### config.mk
export PLATFORM = asap7
export DESIGN_NAME = guess_engine
export DESIGN_NICKNAME = d
export VERILOG_FILES = /design/src/rtl/guess_pkg.sv /design/src/rtl/guess_seed_counter.sv /design/src/rtl/guess_engine.sv
export SDC_FILE = /design/constraint.sdc
export NUM_CORES = 1
export LEC_CHECK = 0
export BUFFER_PORTS_ARGS = -buffer_cell BUFx2_ASAP7_75t_R
export CORE_MARGIN = 1.5
export CORE_UTILIZATION = 30
export CORNER = WC
export CTS_BUF_LIST = BUFx16f_ASAP7_75t_R
export CTS_CLUSTER_SIZE = 24
export DETAILED_ROUTE_END_ITERATION = 8
export HOLD_SLACK_MARGIN = 2.0
export PLACE_DENSITY = 0.62
export SYNTH_ARGS = -nofsm -noshare
export SYNTH_HDL_FRONTEND = slang
export SYNTH_SLANG_ARGS = --single-unit
### constraint.sdc
# times in ps, capacitances in fF
create_clock -name clk -period 400 [get_ports clk]
set_input_delay 20 -clock clk [delete_from_list [all_inputs] [get_ports clk]]
set_output_delay 20 -clock clk [all_outputs]
set_load 2 [all_outputs]
### src/rtl/guess_pkg.sv
// Shared types for the guessing-game engine: FSM state encoding and compare flags.
package guess_pkg;

  typedef enum logic [1:0] {
    IDLE = 2'd0,
    PLAY = 2'd1,
    WIN  = 2'd2,
    LOSE = 2'd3
  } guess_state_t;

  typedef struct packed {
    logic over;
    logic under;
    logic equal;
  } cmp_t;

endpackage

### src/rtl/guess_seed_counter.sv
// Free-running wrap-around counter; its value is sampled as the round secret.
module guess_seed_counter #(
  parameter int WIDTH = 8
) (
  input  logic             clk,
  input  logic             reset,
  output logic [WIDTH-1:0] seed
);

  always_ff @(posedge clk or posedge reset) begin
    if (reset) seed <= '0;
    else       seed <= seed + WIDTH'(1);
  end

endmodule

### src/rtl/guess_engine.sv
// Guessing-game round engine: secret capture, guess compare, attempt count and best score.
module guess_engine
  import guess_pkg::*;
#(
  parameter int WIDTH       = 8,
  parameter int MAX_GUESSES = 7,
  parameter int RW          = $clog2(MAX_GUESSES + 1)
) (
  input  logic             clk,
  input  logic             reset,
  input  logic             i_start,
  input  logic             i_guess_valid,
  input  logic [WIDTH-1:0] i_guess,
  output logic             o_result_valid,
  output logic             o_over,
  output logic             o_under,
  output logic             o_equal,
  output logic [RW-1:0]    o_remain,
  output logic             o_playing,
  output logic             o_win,
  output logic             o_lose,
  output logic [RW-1:0]    o_best
);

  localparam logic [RW-1:0] MAX_R = RW'(MAX_GUESSES);

  guess_state_t     state, state_nxt;
  logic [WIDTH-1:0] seed, secret;
  cmp_t             flags, cmp;
  logic [RW-1:0]    remain, best, used;
  logic             result_vld;
  logic             guess_acc;

  guess_seed_counter #(.WIDTH(WIDTH)) u_seed (
    .clk   (clk),
    .reset (reset),
    .seed  (seed)
  );

  // Start has priority: a strobe coinciding with a restart is dropped.
  assign guess_acc = (state == PLAY) && i_guess_valid && !i_start;

  always_comb begin
    cmp.over  = (i_guess > secret);
    cmp.under = (i_guess < secret);
    cmp.equal = (i_guess == secret);
  end

  // Attempts used once this guess is counted (remain is pre-decrement here).
  assign used = MAX_R - (remain - RW'(1));

  always_ff @(posedge clk or posedge reset) begin
    if (reset) state <= IDLE;
    else       state <= state_nxt;
  end

  always_comb begin
    state_nxt = state;
    if (i_start) begin
      state_nxt = PLAY;
    end else if (guess_acc) begin
      if (cmp.equal)               state_nxt = WIN;
      else if (remain == RW'(1))   state_nxt = LOSE;
    end
  end

  always_ff @(posedge clk or posedge reset) begin
    if (reset) begin
      secret     <= '0;
      remain     <= MAX_R;
      flags      <= '0;
      result_vld <= 1'b0;
      best       <= '0;
    end else begin
      result_vld <= guess_acc;
      if (i_start) begin
        secret <= seed;
        remain <= MAX_R;
        flags  <= '0;
      end else if (guess_acc) begin
        flags  <= cmp;
        remain <= remain - RW'(1);
        if (cmp.equal && (best == '0 || used < best)) best <= used;
      end
    end
  end

  assign o_result_valid = result_vld;
  assign o_over         = flags.over;
  assign o_under        = flags.under;
  assign o_equal        = flags.equal;
  assign o_remain       = remain;
  assign o_best         = best;
  assign o_playing      = (state == PLAY);
  assign o_win          = (state == WIN);
  assign o_lose         = (state == LOSE);

endmodule

==> flow_metrics.env <==
export IMPL_drtIter0Drc=40
export IMPL_htreeDepth=1
export IMPL_status="complete, no violations"
export IMPL_max_vdd_ir_drop_uv=1970
export IMPL_yosys_area_top_type="DFFASRHQNx1"
export IMPL_path_clk_slew_ps=18
export IMPL_worst_setup_path_start_kind="register"
export IMPL_reg2reg_from="secret[5]"
export IMPL_n_fill_cell=383
export IMPL_grt_max_degree=29
export IMPL_fp_dieH_microns=11.7
export IMPL_syn_inst=148
export IMPL_start_util_pct=31.1
export IMPL_required_ps=418
export IMPL_tightest_slew_ps=198
export IMPL_max_stage_delay_ps=100
export IMPL_routed_wl_microns=403
export IMPL_syn_to_final_growth_pct=30.8
export IMPL_synth_top_area_share_pct=47.2
export IMPL_ys_flop_type="DFFASRHQNx1"
export IMPL_grtUsageTotal_pct=3.86
export IMPL_yosysUniqueCellTypes=31
export IMPL_wl_m4_microns=29
export IMPL_hold_buffers=0
export IMPL_yosys_top_cells_area="DFFASRHQNx1 (47%), AND2x2 (6.6%), XNOR2x2 (4.3%)"
export IMPL_cp_num_buf_inv=0
export IMPL_insertion_delay_ps=52
export IMPL_fin_crit_sh_pct=98.8
export IMPL_async_flop_share_pct=100
export IMPL_whs_ps=15.1
export IMPL_path_cells="AND2x2 -> OR5x1 -> OR2x4 -> OA211x2 -> OAI22x1"
export IMPL_wl_m2_microns=153
export IMPL_antenna_cells=0
export IMPL_reg2reg_depth=5
export IMPL_stdcell_area_sq_um=29.4
export IMPL_ys_seq_elements=28
export IMPL_powerDensity_mw_per_mm2=5000
export IMPL_r2r_slack_ps=5
export IMPL_cts_buffers=3
export IMPL_vias=1525
export IMPL_fin_skew_ps=2.73
export IMPL_seq_area_frac_synth_pct=47.2
export IMPL_finalCriticalPeriod_ps=395
export IMPL_wl_per_cell_microns=1.44
export IMPL_highest_layer="M5"
export IMPL_cts_root_buf="BUFx16f"
export IMPL_die_x_microns=11.7
export IMPL_nNetsFinal=231
export IMPL_viasPerCell=5.45
export IMPL_crit_type="register to register"
export IMPL_die_area_sq_um=136
export IMPL_end_kind="register"
export IMPL_hold_viol_final=0
export IMPL_p_leak_nw=317
export IMPL_num_rows=31
export IMPL_cts_tree="built"
export IMPL_core_area_sq_um=72.3
export IMPL_gr_total_overflow=0
export IMPL_rsz0062_at_grt="yes"
export IMPL_max_freq_mhz=2530
export IMPL_slowest_stage="DFFASRHQNx1"
export IMPL_drive_gt1_share_pct=46.8
export IMPL_cp_max_fo=3
export IMPL_drv_cap=0
export IMPL_synth_area_sq_um=22.5
export IMPL_place_hpwl_microns=324
export IMPL_min_path_type="input port to asynchronous set/reset pin"
export IMPL_finalMaxSlewViolations=0
export IMPL_clock_sinks=28
export IMPL_cts_buffer_depth=2
export IMPL_crit_arrival_ps=413
export IMPL_grt_pass1_vias=1517
export IMPL_max_slew_margin_pct=38.1
export IMPL_drc_errors=0
export IMPL_dr_pass1_iters=2
export IMPL_syn_area_per_cell_sq_um=0.152
export IMPL_worstReg2RegEnd="state[1]"
export IMPL_critPathTopFamily="simple AND/OR/NAND/NOR gates"
export IMPL_m3WireLength_microns=201
export IMPL_place_area_sq_um=28.3
export IMPL_setup_viol=0
export IMPL_finalPower_uw=147
export IMPL_port_buffers=24
export IMPL_drtAntennaViolNets=0
export IMPL_io_pins=25
export IMPL_grt_pass1_wl_microns=684
export IMPL_globalplace_congestion=0.525
export IMPL_yosys_warnings=1
==> area by class of cell <==
cell class / instances / area [sq um] / share of cell area, %
inverters: 18 / 0.816 / 2.78
clock inverters: 1 / 0.0583 / 0.198
clock buffers: 3 / 0.962 / 3.27
repair buffers: 45 / 3.28 / 11.2
multi-input cells: 95 / 10.6 / 36.2
tie cells: 28 / 1.22 / 4.16
flip-flops and latches: 28 / 10.6 / 36.1
well taps: 62 / 1.81 / 6.15
==> cell families after synthesis <==
| family | Yosys count | synth area share, % |
|---|---|---|
| and+or+nand+nor | 45 | 18.4 |
| AOI/OAI and AO/OA | 34 | 17.5 |
| DFF | 28 | 47.2 |
| buffers and inverters | 24 | 5.51 |
| xor gates and xnor gates | 13 | 9.40 |
| adders and majority gates | 3 | 1.75 |
| other | 1 | 0.195 |
==> layout by cell type, fill, tap and decap left out, drive strengths merged <==
cell       count
AO221          1
XNOR2          8
OAI22          2
OR2            4
DFFASRHQN     28
AO21           5
AO32           1
OR3           10
TIEHI         28
OR4            3
OR5            1
INV           19
OA211          3
BUF           48
AOI21          8
AO31           1
OA21           8
AND2          17
NOR3           1
NAND2          3
NOR2           5
OA22           1
MAJ            3
XOR2           5
AND3           1
OAI21          4
==> through the flow <==
stage	std cells	setup slack (ps)	utilization [%]	TNS, ps
after global routing	280	-3.14	40.7	-3.22
after detailed placement	275	2.10	39.1	0
after floorplan	175	-1.70	-	-1.70
final	280	4.77	40.7	0
after CTS	279	0.205	40.5	0
after global placement	275	7.10	39.1	0
==> what timing repair did <==
action | CTS | global route
setup buffers | 0 | 1
gates resized for setup | 0 | 1
setup endpoints to repair | 0 | 4
==> routing by layer <==
layer / vias up / global-route usage [%]
M3: 57 / 7.65
M4: 17 / 1.59
M1: 596 / -
M7: - / 0
M5: 0 / 1.43
M2: 855 / 8.19
M6: 0 / 0
==> sequential cells by signal, summed over array words and instances, names as in the netlist <==
name and cells:
o_best 3, o_equal 1, o_over 1, o_remain 3, o_result_valid 1, o_under 1, secret 8, state 2
u_seed.seed 8
==> synthesized netlist by cell type (2+ instances only) <==
cell         instances
XNOR2x2              6
OR2x2                3
XNOR2x1              2
AOI21x1              8
INVx1               17
AND2x2              17
NOR2x1               5
OAI21x1              4
OA21x2               8
AO21x1               5
NAND2x1              3
DFFASRHQNx1         28
MAJx2                3
OA211x2              3
OR4x1                2
BUFx2                6
OAI22x1              2
XOR2x2               5
OR3x1                9
==> worst max path at each step <==
stage                           to      start  cells after the start  slack [ps]
final                     state[1]  secret[5]                      5           5
after global routing      state[1]  secret[5]                      5          -3
after CTS                 state[1]  secret[4]                      5         0.2
after detailed placement  state[1]  secret[4]                      5           2
after global placement    state[1]  secret[4]                      5           7
after floorplan           state[1]  secret[4]                      5          -2
==> where the power goes <==
part           internal (mW)  switching, mW  total (mW)
Sequential            0.0509        0.00252      0.0534
Combinational         0.0146         0.0146      0.0295
Clock                 0.0412         0.0230      0.0643
(Power assumes the default switching activity.)
